File: config.mk
export PLATFORM = ihp-sg13g2
export DESIGN_NAME = fxp_div_req_ctrl
export DESIGN_NICKNAME = d
export VERILOG_FILES = /design/src/rtl/fxp_div_pkg.sv /design/src/rtl/fxp_tc2sm.sv /design/src/rtl/fxp_div_req_ctrl.sv
export SDC_FILE = /design/constraint.sdc
export NUM_CORES = 1
export LEC_CHECK = 0
export BUFFER_PORTS_ARGS = -buffer_cell sg13g2_buf_4
export CORE_MARGIN = 20
export CORE_UTILIZATION = 30
export CTS_CLUSTER_SIZE = 5
export DETAILED_ROUTE_END_ITERATION = 8
export SLEW_MARGIN = 30
export SYNTH_ARGS = -nofsm -noshare
export SYNTH_HDL_FRONTEND = slang
export SYNTH_SLANG_ARGS = --single-unit
File: constraint.sdc
create_clock -name clk -period 5.6 [get_ports clk]
set_input_delay 0 -clock clk [delete_from_list [all_inputs] [get_ports clk]]
set_output_delay 0 -clock clk [all_outputs]
set_load 0.05 [all_outputs]
File: src/rtl/fxp_div_pkg.sv
// Shared definitions for the fixed-point divider request controller:
// controller state encoding and the saturation limits of an N-bit word.
package fxp_div_pkg;

  typedef enum logic [2:0] {
    IDLE,
    LOAD,
    WAIT_CLR,
    WAIT_DONE,
    RESP
  } state_e;

  // Largest magnitude representable in an N-bit sign-magnitude word
  // (2^(N-1)-1), returned as a two's-complement value in 64 bits.
  function automatic logic [63:0] sm_max_pos(input int unsigned n);
    return (64'd1 << (n - 1)) - 64'd1;
  endfunction

  // Negative counterpart -(2^(N-1)-1), two's complement in 64 bits.
  function automatic logic [63:0] sm_max_neg(input int unsigned n);
    return ~sm_max_pos(n) + 64'd1;
  endfunction

endpackage

File: src/rtl/fxp_tc2sm.sv
// Combinational two's-complement to sign-magnitude converter.
// -2^(N-1) has no sign-magnitude image; it is clamped to -(2^(N-1)-1)
// and reported on ovf_o.
module fxp_tc2sm
  import fxp_div_pkg::*;
#(
  parameter int N = 32
) (
  input  logic [N-1:0] tc_i,
  output logic [N-1:0] sm_o,
  output logic         ovf_o
);

  logic [N-2:0] mag_neg;

  // Sign bit passes through; negative values take the negated low bits.
  always_comb begin
    mag_neg = ~tc_i[N-2:0] + (N-1)'(1);
    ovf_o   = 1'b0;
    if (!tc_i[N-1]) begin
      sm_o = tc_i;
    end else if (tc_i[N-2:0] == '0) begin
      sm_o  = '1;
      ovf_o = 1'b1;
    end else begin
      sm_o = {1'b1, mag_neg};
    end
  end

endmodule

File: src/rtl/fxp_div_req_ctrl.sv
// Request/response controller around a sign-magnitude fixed-point divider.
// Converts two's-complement operands to sign-magnitude, runs the divider's
// start/complete handshake, converts the quotient back and returns it.
// Divide-by-zero is answered directly with a saturated quotient.
// Optional watchdog: define FXP_DIV_TIMEOUT_EN to abort waits on the
// divider after TIMEOUT_CYCLES cycles (out_timeout is tied low otherwise).
module fxp_div_req_ctrl
  import fxp_div_pkg::*;
#(
  parameter int N              = 32,
  parameter int Q              = 3,
  parameter int TIMEOUT_CYCLES = 255
) (
  input  logic         clk,
  input  logic         rst,
  input  logic         in_valid,
  output logic         in_ready,
  input  logic [N-1:0] in_dividend,
  input  logic [N-1:0] in_divisor,
  output logic         out_valid,
  input  logic         out_ready,
  output logic [N-1:0] out_quotient,
  output logic         out_dbz,
  output logic         out_ovf,
  output logic         out_timeout,
  output logic         div_start,
  output logic [N-1:0] div_dividend,
  output logic [N-1:0] div_divisor,
  input  logic [N-1:0] div_quotient,
  input  logic         div_complete,
  output logic         busy
);

  // Q only documents the operand format; the controller is scale-free.
  if (N < 2 || N > 64 || Q < 0 || Q >= N || TIMEOUT_CYCLES < 1) begin : g_bad_params
    $error("fxp_div_req_ctrl: parameter out of range");
  end

  localparam logic [63:0]  MAX_POS_64 = sm_max_pos(N);
  localparam logic [63:0]  MAX_NEG_64 = sm_max_neg(N);
  localparam logic [N-1:0] SM_MAX_POS = MAX_POS_64[N-1:0];
  localparam logic [N-1:0] SM_MAX_NEG = MAX_NEG_64[N-1:0];

  state_e       state_q, state_d;
  logic [N-1:0] dvd_q, dvd_d, dvs_q, dvs_d, quot_q, quot_d;
  logic         dbz_q, dbz_d, ovf_q, ovf_d;
  logic [N-1:0] dvd_sm, dvs_sm, q_mag;
  logic         dvd_ovf, dvs_ovf;

`ifdef FXP_DIV_TIMEOUT_EN
  localparam int CNT_W = $clog2(TIMEOUT_CYCLES + 1);
  logic [CNT_W-1:0] cnt_q, cnt_d;
  logic             to_q, to_d;
`endif

  fxp_tc2sm #(.N(N)) u_dvd_conv (
    .tc_i  (in_dividend),
    .sm_o  (dvd_sm),
    .ovf_o (dvd_ovf)
  );

  fxp_tc2sm #(.N(N)) u_dvs_conv (
    .tc_i  (in_divisor),
    .sm_o  (dvs_sm),
    .ovf_o (dvs_ovf)
  );

  assign q_mag = {1'b0, div_quotient[N-2:0]};

  // Next-state and datapath-capture logic for the request sequence.
  always_comb begin
    state_d = state_q;
    dvd_d   = dvd_q;
    dvs_d   = dvs_q;
    quot_d  = quot_q;
    dbz_d   = dbz_q;
    ovf_d   = ovf_q;
`ifdef FXP_DIV_TIMEOUT_EN
    cnt_d   = cnt_q;
    to_d    = to_q;
`endif
    case (state_q)
      IDLE: begin
        if (in_valid) begin
          dvd_d = dvd_sm;
          dvs_d = dvs_sm;
          ovf_d = dvd_ovf | dvs_ovf;
          dbz_d = (dvs_sm[N-2:0] == '0);
`ifdef FXP_DIV_TIMEOUT_EN
          to_d  = 1'b0;
`endif
          if (dvs_sm[N-2:0] == '0) begin
            // Zero divisor: answer immediately, divider stays idle.
            quot_d  = in_dividend[N-1] ? SM_MAX_NEG : SM_MAX_POS;
            state_d = RESP;
          end else begin
            state_d = LOAD;
          end
        end
      end
      LOAD: begin
`ifdef FXP_DIV_TIMEOUT_EN
        cnt_d = '0;
`endif
        state_d = WAIT_CLR;
      end
      WAIT_CLR: begin
        // A complete still high here belongs to the previous operation.
        if (!div_complete) state_d = WAIT_DONE;
      end
      WAIT_DONE: begin
        if (div_complete) begin
          // Negating a zero magnitude yields 0, so negative zero vanishes.
          quot_d  = div_quotient[N-1] ? (~q_mag + N'(1)) : q_mag;
          state_d = RESP;
        end
      end
      RESP: begin
        if (out_ready) state_d = IDLE;
      end
      default: state_d = IDLE;
    endcase
`ifdef FXP_DIV_TIMEOUT_EN
    if ((state_q == WAIT_CLR || state_q == WAIT_DONE) && state_d == state_q) begin
      if (cnt_q == CNT_W'(TIMEOUT_CYCLES)) begin
        state_d = RESP;
        quot_d  = '0;
        to_d    = 1'b1;
      end else begin
        cnt_d = cnt_q + CNT_W'(1);
      end
    end
`endif
  end

  // State and operand/result registers.
  always_ff @(posedge clk or posedge rst) begin
    if (rst) begin
      state_q <= IDLE;
      dvd_q   <= '0;
      dvs_q   <= '0;
      quot_q  <= '0;
      dbz_q   <= 1'b0;
      ovf_q   <= 1'b0;
`ifdef FXP_DIV_TIMEOUT_EN
      cnt_q   <= '0;
      to_q    <= 1'b0;
`endif
    end else begin
      state_q <= state_d;
      dvd_q   <= dvd_d;
      dvs_q   <= dvs_d;
      quot_q  <= quot_d;
      dbz_q   <= dbz_d;
      ovf_q   <= ovf_d;
`ifdef FXP_DIV_TIMEOUT_EN
      cnt_q   <= cnt_d;
      to_q    <= to_d;
`endif
    end
  end

  // Handshake outputs decode straight from state, so reset clears them at once.
  assign in_ready     = (state_q == IDLE);
  assign out_valid    = (state_q == RESP);
  assign div_start    = (state_q == LOAD);
  assign busy         = (state_q != IDLE);
  assign div_dividend = dvd_q;
  assign div_divisor  = dvs_q;
  assign out_quotient = quot_q;
  assign out_dbz      = dbz_q;
  assign out_ovf      = ovf_q;
`ifdef FXP_DIV_TIMEOUT_EN
  assign out_timeout  = to_q;
`else
  assign out_timeout  = 1'b0;
`endif

endmodule

After elaboration in Yosys (flattened, before gate mapping)
Index checks and enable logic that the tools add are counted.
{ "op_classes": {"addsub": 3, "n_eq_ne": 9, "n_mux": 20, "bitwise_logic": 4, "reduce_logical": 9} }
{ "op_table": {"columns": ["op", "count"], "rows": [
  ["$mux W32", 7],
  ["$logic_not A31 Y1", 3],
  ["$pmux W32 S2", 1],
  ["$add A31 B1 Y31 const B", 2],
  ["$mux W31", 2],
  ["$not A31 Y31", 2],
  ["$add A32 B1 Y32 const B", 1],
  ["$not A31 Y32", 1],
  ["$mux W3", 5],
  ["$pmux W3 S5", 1],
  ["$reduce_and A4 Y1", 2],
  ["$eq A3 B2 Y1 const B", 2],
  ["$ne A2 B2 Y1 const B", 3],
  ["$mux W1", 4],
  ["$ne A2 B1 Y1 const B", 2],
  ["$eq A3 B1 Y1 const B", 1],
  ["$eq A3 B3 Y1 const B", 1],
  ["$logic_not A3 Y1", 1],
  ["$reduce_bool A3 Y1", 1],
  ["$reduce_and A2 Y1", 1],
  ["$reduce_bool A2 Y1", 1],
  ["$or A1 B1 Y1", 1]
]} }
{ "totals": {"ff_bits": 101, "elab_cells": 51, "input_bits": 101} }

Longest topological paths before layout
Gate-level depths: netlist of the first run.
{ "depth": {"depth_word": 8, "ltp_mapped": 12} }

By module
From an unflattened synthesis of the first run, not the netlist that was laid out.
{ "unflattened": {"hier_cells": 737, "hier_area_um2": 12027.6} }
{ "modules_own_cells": {"columns": ["mod", "cells_each", "area_each_um2", "instances", "seq_area_each_um2"], "rows": [
  ["fxp_div_req_ctrl", 443, 8932.3, 1, 4947.9],
  ["fxp_tc2sm", 147, 1547.7, 2, 0.0]
]} }

Worst setup path after synthesis of the first run
Ideal clock, no wire load.
{ "synth_path": {"path_kind": "input-to-reg", "startpoint": "input in_divisor[1]", "endpoint": "register quot_q[10] (netlist: out_quotient[10])", "t_arrival_ps": 1601, "stages": 12, "setup_slack_ps": 3875, "setup_time_ps": 124, "n_path_buf": 4, "cell_sequence": "or4_1 -> buf_4 -> nor3_2 -> buf_8 -> and4_1 -> nor3_1 -> nor4_1 -> nand4_1 -> o21ai_1 -> buf_8 -> buf_16 -> mux2_2"} }
{ "synth_between": {"elab_chain_len": 7, "word_cells_on_any_way": 8, "cone_classes": "add/sub: 1; eq/ne: 1; mux: 2; bitwise: 1; reduce/logical: 3"} }
{ "synth_rtl": {"columns": ["element", "line_no", "source"], "rows": [
  ["start, declared", "fxp_div_req_ctrl.sv:19", "input logic [N-1:0] in_divisor,"],
  ["$not A31 Y31", "fxp_tc2sm.sv:18", "mag_neg = ~tc_i[N-2:0] + (N-1)'(1);"],
  ["$add A31 B1 Y31", "fxp_tc2sm.sv:18", null],
  ["$mux W31", "fxp_tc2sm.sv:22", "end else if (tc_i[N-2:0] == '0) begin"],
  ["$mux W32 *", "fxp_tc2sm.sv:20", "if (!tc_i[N-1]) begin"],
  ["$logic_not A31 Y1 *", "fxp_div_req_ctrl.sv:92", "if (dvs_sm[N-2:0] == '0) begin"],
  ["$ne A2 B1 Y1 (no line) *", null, null],
  ["$reduce_and A4 Y1 (no line) *", null, null],
  ["end signal, assigned", "fxp_div_req_ctrl.sv:153", "quot_q <= quot_d;"],
  ["end, declared", "fxp_div_req_ctrl.sv:45", "logic [N-1:0] dvd_q, dvd_d, dvs_q, dvs_d, quot_q, quot_d;"]
]} }
Mark *: on every way between the ends. The rest lies on a longest branch, timed or not.
A chain may end at the register's enable or synchronous reset.

Worst setup path after layout of the first run
{ "layout_path": {"startpoint": "input in_dividend[1]", "endpoint": "register dvd_q[29] (netlist: div_dividend[29])"} }
{ "layout_between": {"elab_chain_len": 4, "word_cells_on_any_way": 5, "cone_classes": "add/sub: 1; mux: 2; bitwise: 1; reduce/logical: 1"} }
{ "layout_rtl": {"columns": ["element", "line_no", "source"], "rows": [
  ["start, declared", "fxp_div_req_ctrl.sv:18", "input logic [N-1:0] in_dividend,"],
  ["$not A31 Y31", "fxp_tc2sm.sv:18", null],
  ["$add A31 B1 Y31", "fxp_tc2sm.sv:18", null],
  ["$mux W31 *", "fxp_tc2sm.sv:22", null],
  ["$mux W32 *", "fxp_tc2sm.sv:20", null],
  ["end signal, assigned", "fxp_div_req_ctrl.sv:151", "dvd_q <= dvd_d;"],
  ["end, declared", "fxp_div_req_ctrl.sv:45", null]
]} }
Marked as above.

==> results.cfg, run 1 <==
[outcome]
outcome = finished, violations left
violations = fanout limit

[worst_setup_path]
critical_path.cell_chain = dlygate4sd3_1, buf_4, or4_1, nor4_1, nand4_1, or2_1, nor3_1, a21oi_1, nor2_1, dlygate4sd3_1, o21ai_1, dlygate4sd3_1
r2r_cells = 7
cp_num_buf_inv = 4
crit_end = div_dividend[29]$_DFFE_PP0P_
crit_family = simple AND/OR/NAND/NOR gates
worstPathRequired_ns = 5.78
critPathKind = in2reg
crit_arrival_ns = 2.95
regToRegSetupSlack_ns = 3.67
startpoint_type = input port
crit_path_max_incr_delay_ns = 0.45
r2r-start = state_q[0]$_DFFE_PP0P_
setup.worst_path.end_class = flip-flop
crit_start = in_dividend[1]
r2r_end = div_dividend[26]$_DFFE_PP0P_
cp_max_fo = 7
slowest_stage = nand4_1
crit_top_cell = dlygate4sd3_1
cp.depth = 12

[logic_synthesis]
synth.distinct_cells = 38
yosysSeqAreaShare_pct = 43.86
ys_warn_count = 1
syn_area_per_cell_um2 = 15.93
synthCells = 708
synth_top_area_share_pct = 43.86
synth_nets = 809
yosys_most_used_dff = dfrbpq_1
yosysTopAreaCell = dfrbpq_1
synth_seq_cells = 101
syn_area_mm2 = 0.01128
synth_top_cells_by_area = dfrbpq_1 (44%), xor2_1 (7.1%), o21ai_1 (6.4%)

[sta]
max_freq_mhz = 361.2
tns_ns = 0
slew-limit-headroom_pct = 82.31
final.period_utilization_pct = 49.44
final_max_slew_viol_count = 0
rsz0062_at_grt = false
fanout_violations = 1
worst_pin_slew_ns = 0.4435
hold_viol = 0
clock_skew_ns = 0.005295
finalSetupViolations = 0
hold-worst-slack_ns = 0.009796
period_minus_slack_ns = 2.769

[cts]
clk_path_buf_depth = 2
postCtsHoldBufs = 64
post-cts-setup-buffers = 0
cts.sinks = 101
cts_tree = built
clk-insertion-delay-late_ns = 0.31
cts_resized = 0
h-tree-depth = 4
path_clk_slew_ns = 0.03
numCtsBuffers = 17
root_buffer = buf_8

[placement]
globalplace.congestion = 0.5649
hpwl_um = 23670
io_buffers = 202

[power]
power.density_mw_per_mm2 = 237.1
power_leakage_nw = 1415
total_power_mw = 3.792
ir_drop_uv = 3310

[detailed_routing]
antenna_left = 0
drc = 0
firstDrtPassIters = 4
wl_um = 29730
route.vias.total = 5959
drt_iter0_markers = 298
routedWlPerCell_um = 29.15
viasPerCell = 5.842

[finish]
diodes = 0
fin_util_pct = 43.75
area_growth_pct = 41.77
drive_gt1_share_pct = 24.31
fin_nets = 1112

[global_route]
busiest_layer = Metal2
overflow = 0
grt_pass1_wl_um = 45270
grt_antenna_before_repair = 0
metal2_usage_pct = 17.87
use_metal4_pct = 0.1358
grt_pass1_vias = 6290
gr-usage-metal3_pct = 11.67
grt_use_total_pct = 7.251
grt_max_degree = 17

[hold_path]
hold_class = in2reg

[floorplanning]
initial_core_util_pct = 30.86
die_x_um = 233.9
die_area_mm2 = 0.05472
fp-row-count = 50
dieHeight_um = 233.9
boundaryPins = 204
nWellTaps = 0
core_mm2 = 0.03656

[flow_run]
cap_violations = 0
-- tightest hold or removal path, stage by stage --
cell	delay [ns]
buf_4	0.06
xor2_1	0.07
o21ai_1	0.10
o21ai_1	0.04
-- cell families after synthesis --
family	Yosys count	synth area share, %
AO/OA/AOI/OAI	177	15.38
other	1	0.06434
AND/OR/NAND/NOR	190	15.65
XOR/XNOR	81	10.42
multiplexers	36	6.160
buffers and inverters	122	8.461
flip-flops	101	43.86
-- worst min-delay path by stage --
stage	from	end	slack (ns)	cells past startpoint
after floorplan	div_complete	state_q[0]$_DFFE_PP0P_	0.08	1
after global placement	div_complete	state_q[0]$_DFFE_PP0P_	0.18	2
after detailed placement	div_complete	state_q[0]$_DFFE_PP0P_	0.17	2
after CTS	in_divisor[3]	div_divisor[3]$_DFFE_PP0P_	0.004	4
after global routing	in_divisor[8]	div_divisor[8]$_DFFE_PP0P_	0.007	4
final	in_divisor[3]	div_divisor[3]$_DFFE_PP0P_	0.01	4
-- layout make-up --
| type | instances | area, um2 |
|---|---|---|
| Multi-Input combinational cell | 484 | 5372 |
| Tie cell | 1 | 7.258 |
| Inverter | 75 | 408.2 |
| Sequential cell | 101 | 4948 |
| Fill cell | 2194 | 20570 |
| Timing Repair Buffer | 331 | 4449 |
| Clock inverter | 11 | 59.88 |
| Clock buffer | 17 | 749.3 |
-- per-stage QoR --
| stage | cell area (um2) | std cells | setup WS [ns] |
|---|---|---|---|
| global placement | 14140 | 928 | 2.978 |
| CTS | 15990 | 1020 | 2.869 |
| detailed placement | 14140 | 928 | 2.920 |
| floorplan | 11280 | 708 | 3.654 |
| finish | 15990 | 1020 | 2.831 |
| global route | 15990 | 1020 | 2.601 |
-- per-layer routing --
| layer | part of all wire (%) | routed length [um] | vias up |
|---|---|---|---|
| Metal5 | 0 | 0 | - |
| Metal4 | 1.5 | 444 | 0 |
| Metal3 | 45 | 13340 | 106 |
| Metal2 | 54 | 15950 | 2741 |
| Metal1 | - | - | 3112 |
-- synthesized netlist by cell type, types with 3 or more instances --
cell type  instances
dfrbpq_1         101
o21ai_1           79
inv_1             75
xor2_1            55
a22oi_1           46
nand2_1           44
a21oi_1           41
buf_1             37
nor2_1            31
xnor2_1           26
mux2_2            23
nor3_1            19
or2_1             16
nor4_1            15
mux2_1            13
nand3_1           11
nand4_1            8
a21o_1             7
and2_1             7
and3_1             6
nand2b_1           6
or3_1              6
or4_1              6
buf_8              5
nor2b_1            5
a221oi_1           4
and4_1             3
buf_16             3
-- state kept, by name, indices dropped and copies added, names as in the netlist --
signal and count:
div_dividend 32, div_divisor 32, out_dbz 1, out_ovf 1
out_quotient 32, state_q 3
-- power by group --
| group | internal (mW) | switching, mW |
|---|---|---|
| Sequential | 1.43 | 0.129 |
| Clock | 0.434 | 0.230 |
| Combinational | 0.629 | 0.941 |
-- placed cells by master (no fill, tap or decap), types with 13 or more instances in the layout --
cell type / n
buf_4: 202
dfrbpq_1: 101
inv_1: 86
o21ai_1: 79
buf_1: 65
dlygate4sd3_1: 64
xor2_1: 55
a22oi_1: 46
nand2_1: 44
a21oi_1: 41
nor2_1: 31
xnor2_1: 26
mux2_2: 23
nor3_1: 19
or2_1: 16
buf_16: 16
nor4_1: 15
mux2_1: 13
No activity file was read; power rests on OpenSTA's default activity.
==> inputs of run 2 (changes only) <==
==> constraint.sdc (replaced) <==
create_clock -name clk -period 2.8 [get_ports clk]
set_input_delay 0 -clock clk [delete_from_list [all_inputs] [get_ports clk]]
set_output_delay 0 -clock clk [all_outputs]
set_load 0.05 [all_outputs]
==> results.cfg, run 2 (same netlist as run 1, synthesis figures left out) <==
[outcome]
outcome = finished, violations left
violations = fanout limit

[global_route]
grt_use_total_pct = 7.233
grt_pass1_wl_um = 45120
overflow = 0
grt_antenna_before_repair = 0
grt_pass1_vias = 6278
grt_max_degree = 17

[sta]
hold_viol = 0
finalSetupViolations = 0
max_freq_mhz = 387.4
slew-limit-headroom_pct = 82.24
final.period_utilization_pct = 92.20
clock_skew_ns = 0.002741
tns_ns = 0
worst_pin_slew_ns = 0.4452
rsz0062_at_grt = false
hold-worst-slack_ns = 0.02245
final_max_slew_viol_count = 0
fanout_violations = 1
period_minus_slack_ns = 2.582

[power]
p_switching_mw = 2.596
ir_drop_uv = 8561
p_comb_share_pct = 41.4
power_leakage_nw = 1415
power.density_mw_per_mm2 = 474.5
power_frac_seq_pct = 41.2
internal_power_mw = 4.978
clkPwrFrac_pct = 17.4
total_power_mw = 7.576
swShare_pct = 34.27

[worst_setup_path]
crit_top_cell = dlygate4sd3_1
crit_arrival_ns = 2.76
critPathKind = in2reg
startpoint_type = input port
worstPathRequired_ns = 2.98
cp_max_fo = 7
setup.worst_path.end_class = flip-flop
critical_path.cell_chain = dlygate4sd3_1, buf_4, or4_1, nor4_1, nand4_1, buf_1, or2_1, nor3_1, a21oi_1, nor2_1, dlygate4sd3_1, o21ai_1, dlygate4sd3_1
crit_path_max_incr_delay_ns = 0.38
slowest_stage = dlygate4sd3_1

[finish]
fin_nets = 1114
drive_gt1_share_pct = 24.46
ff_latch_area_mm2 = 0.004948
mostFrequentLayoutCell = buf_4
area_growth_pct = 41.52
mostFrequentLayoutCells = buf_4 (202), dfrbpq_1 (101), inv_1 (86)
num-fill-cells = 2200
diodes = 0
multi_input_area_mm2 = 0.005372

[placement]
globalplace.congestion = 0.5629
hpwl_um = 24310
io_buffers = 202

[detailed_routing]
wl_metal3_um = 13770
dr_wl_metal4_um = 527
firstDrtPassIters = 5
wl_metal2_um = 15550
route.vias.total = 5952
antenna_left = 0
viasPerCell = 5.824
drt_iter0_markers = 297
wl_um = 29850
drc = 0
routedWlPerCell_um = 29.21

[hold_path]
hold_class = in2reg

[cts]
h-tree-depth = 4
root_buffer = buf_8
post-cts-setup-buffers = 0
cts_tree = built
clk_path_buf_depth = 2
cts.sinks = 101
path_clk_slew_ns = 0.03
clk-insertion-delay-late_ns = 0.30
numCtsBuffers = 17

[floorplanning]
core_mm2 = 0.03656
die_area_mm2 = 0.05472
dieHeight_um = 233.9
boundaryPins = 204
die_x_um = 233.9
initial_core_util_pct = 30.86
nWellTaps = 0
fp-row-count = 50

[flow_run]
cap_violations = 0
==> run 2: power by group through the flow <==
stage,clock network (mW),logic (mW),registers (mW)
2_1_floorplan,0,0.888,4.12
3_3_place_gp,0,3.06,3.15
3_5_place_dp,0,3.09,3.14
4_1_cts,1.34,3.18,3.13
5_1_grt,1.40,3.35,3.18
6_report,1.32,3.14,3.12
==> run 2: metrics by stage <==
step	cell area (um2)	util [%]	std cells	worst slack (ns)
2_1_floorplan	11280	-	708	0.8537
3_3_place_gp	14190	38.82	935	0.5390
3_5_place_dp	14190	38.82	935	0.4724
4_1_cts	15970	43.67	1022	0.2462
5_1_grt	15970	43.67	1022	0.06378
6_report	15970	43.67	1022	0.2184
==> run 2: routing by layer <==
layer	vias up	share of wire (%)	global-route usage, %
Metal1	3128	-	-
Metal2	2704	52	17.50
Metal3	120	46	12.00
Metal4	0	1.8	0
Metal5	-	0	0
==> run 2: final timing paths <==
path / startpoint / to / slack, ns / cells past startpoint
setup / recovery: in_dividend[0] / div_dividend[29]$_DFFE_PP0P_ / 0.22 / 13
hold / removal: in_divisor[8] / div_divisor[8]$_DFFE_PP0P_ / 0.02 / 4
setup reg to reg: state_q[1]$_DFFE_PP0P_ / div_dividend[26]$_DFFE_PP0P_ / 0.91 / 7
hold reg to reg: div_divisor[29]$_DFFE_PP0P_ / div_divisor[29]$_DFFE_PP0P_ / 0.29 / 2
max in group asynchronous: rst / div_divisor[27]$_DFFE_PP0P_ / 2.02 / 5
min in group asynchronous: rst / div_dividend[0]$_DFFE_PP0P_ / 0.10 / 2
==> run 2: cell type report <==
cell class | count | area share (%)
clock inverters | 11 | 0.3750
tie cells | 1 | 0.04545
inverters | 75 | 2.557
multi-input cells | 484 | 33.65
clock buffers | 17 | 4.693
flip-flops and latches | 101 | 30.99
repair buffers | 333 | 27.69
==> run 2: critical path, delay by kind of cell <==
family | cells | cell delay (ns)
AO/OA/AOI/OAI | 2 | 0.18
AND/OR/NAND/NOR | 6 | 1.19
buffers and inverters | 5 | 1.39
==> run 2: timing repair <==
item,in CTS,in global routing
resized for setup,0,0
hold buffers,59,0
hold endpoints to repair,55,0
==> inputs of run 3 (changes only) <==
--- a/config.mk
+++ b/config.mk
@@ -8,6 +8,7 @@
 export BUFFER_PORTS_ARGS = -buffer_cell sg13g2_buf_4
 export CORE_MARGIN = 20
 export CORE_UTILIZATION = 30
+export CTS_BUF_LIST = sg13g2_buf_4
 export CTS_CLUSTER_SIZE = 5
 export DETAILED_ROUTE_END_ITERATION = 8
 export SLEW_MARGIN = 30
==> results.cfg, run 3 (same netlist as run 1, synthesis figures left out) <==
[finish]
fin_area_mm2 = 0.01563
area_growth_pct = 38.52
finalNonFillerCells = 1032
mostFrequentLayoutCell = buf_4
multi_input_area_mm2 = 0.005372
ff_latch_area_mm2 = 0.004948
drive_gt1_share_pct = 24.22
fin_nets = 1124
diodes = 0
mostFrequentLayoutCells = buf_4 (219), dfrbpq_1 (101), inv_1 (86)
num-fill-cells = 2234

[sta]
worst_pin_slew_ns = 0.4649
finalSetupViolations = 0
fanout_violations = 1
layout_setup_ws_ns = 0.1995
period_minus_slack_ns = 2.601
final_max_slew_viol_count = 0
tns_ns = 0
slew-limit-headroom_pct = 81.46
rsz0062_at_grt = false
final.period_utilization_pct = 92.88
clock_skew_ns = 0.009014
max_freq_mhz = 384.5
hold_viol = 0

[detailed_routing]
wl_metal3_um = 13840
viasPerCell = 5.922
dr_wl_metal4_um = 931
drt_iter0_markers = 319
wl_metal2_um = 15550
route.vias.total = 6111
drc = 0
firstDrtPassIters = 4
antenna_left = 0
wl_um = 30340
routedWlPerCell_um = 29.39

[cts]
h-tree-depth = 4
path_clk_slew_ns = 0.05
cts_resized = 0
cts.sinks = 101
postCtsHoldBufs = 65
root_buffer = buf_4
clk-insertion-delay-late_ns = 0.31
post-cts-setup-buffers = 0
numCtsBuffers = 17
clk_path_buf_depth = 2
cts_tree = built

[power]
power_frac_seq_pct = 45.6
power.density_mw_per_mm2 = 436.9
ir_drop_uv = 8386
power_leakage_nw = 1421
clkPwrFrac_pct = 8.4
swShare_pct = 36.36
p_switching_mw = 2.483
p_comb_share_pct = 46.1
internal_power_mw = 4.343

[worst_setup_path]
crit_arrival_ns = 2.79
critPathKind = in2reg
setup.worst_path.end_class = flip-flop
cp_max_fo = 7
startpoint_type = input port
worstPathRequired_ns = 2.99

[global_route]
grt_use_total_pct = 7.284
grt_antenna_before_repair = 0
grt_pass1_wl_um = 45370
grt_pass1_vias = 6301
metal2_usage_pct = 17.79
overflow = 0
grt_max_degree = 17
use_metal4_pct = 0
gr-usage-metal3_pct = 11.96
busiest_layer = Metal2

[floorplanning]
die_area_mm2 = 0.05472
die_x_um = 233.9
core_mm2 = 0.03656
boundaryPins = 204
initial_core_util_pct = 30.86
dieHeight_um = 233.9
fp-row-count = 50
nWellTaps = 0

[flow_run]
cap_violations = 0

[outcome]
violations = fanout limit
outcome = finished, violations left

[placement]
globalplace.congestion = 0.5629
place_inst = 935
io_buffers = 202
post_dp_cell_area_mm2 = 0.01419
place_ws_ns = 0.4724
hpwl_um = 24310

[hold_path]
hold_class = in2reg
[run 3: changes by cell type in the layout (fill, tap and decap cells not counted)]
cell,delta
buf_4,+17
dlygate4sd3_1,+10
buf_8,-1
buf_16,-16
[run 3: critical path, stage by stage]
cell	delay (ns)
dlygate4sd3_1	0.37
buf_4	0.09
or4_1	0.25
nor4_1	0.39
nand4_1	0.19
buf_1	0.17
or2_1	0.15
nor3_1	0.18
a21oi_1	0.12
nor2_1	0.06
dlygate4sd3_1	0.38
o21ai_1	0.07
dlygate4sd3_1	0.38
[run 3: area by class of cell]
class / count / share of cell area [%]
clock buffer: 17 / 1.579
clock inverter: 11 / 0.3831
inverter: 75 / 2.612
multi-input combinational: 484 / 34.38
sequential: 101 / 31.66
tie: 1 / 0.04644
timing repair buffer: 343 / 29.34
[run 3: path summary, 6_finish.rpt]
path                                             start                      endpoint  slack [ns]  depth (start not counted)
setup / recovery                        in_dividend[0]  div_dividend[29]$_DFFE_PP0P_        0.20                         13
hold / removal                          in_divisor[18]   div_divisor[19]$_DFFE_PP0P_        0.03                          4
setup reg to reg                state_q[1]$_DFFE_PP0P_  div_dividend[26]$_DFFE_PP0P_        0.89                          7
hold reg to reg            div_divisor[29]$_DFFE_PP0P_   div_divisor[29]$_DFFE_PP0P_        0.29                          2
max in group asynchronous                          rst    div_divisor[5]$_DFFE_PP0P_        2.02                          5
min in group asynchronous                          rst   div_dividend[0]$_DFFE_PP0P_        0.09                          2
[run 3: power groups by stage]
stage,combinational [mW],clock [mW],sequential [mW]
finish,3.14,0.572,3.11
global route,3.36,0.643,3.17
CTS,3.18,0.590,3.12
detailed placement,3.09,0,3.14
global placement,3.06,0,3.15
floorplan,0.888,0,4.12
[run 3: metal layers]
metal   part of all wire, %  up-vias
Metal5                0.020        -
Metal4                  3.1        2
Metal3                   46      154
Metal2                   51     2808
Metal1                    -     3147
[run 3: metrics by stage]
| stage | hold slack, ns | utilization, % | power, mW |
|---|---|---|---|
| final | 0.02721 | 42.74 | 6.827 |
| after global routing | 0.0001297 | 42.74 | 7.169 |
| after CTS | 0.0004947 | 42.57 | 6.895 |
| after detailed placement | 0.1693 | 38.82 | 6.233 |
| after global placement | 0.1794 | 38.82 | 6.209 |
| after floorplan | 0.08144 | - | 5.006 |
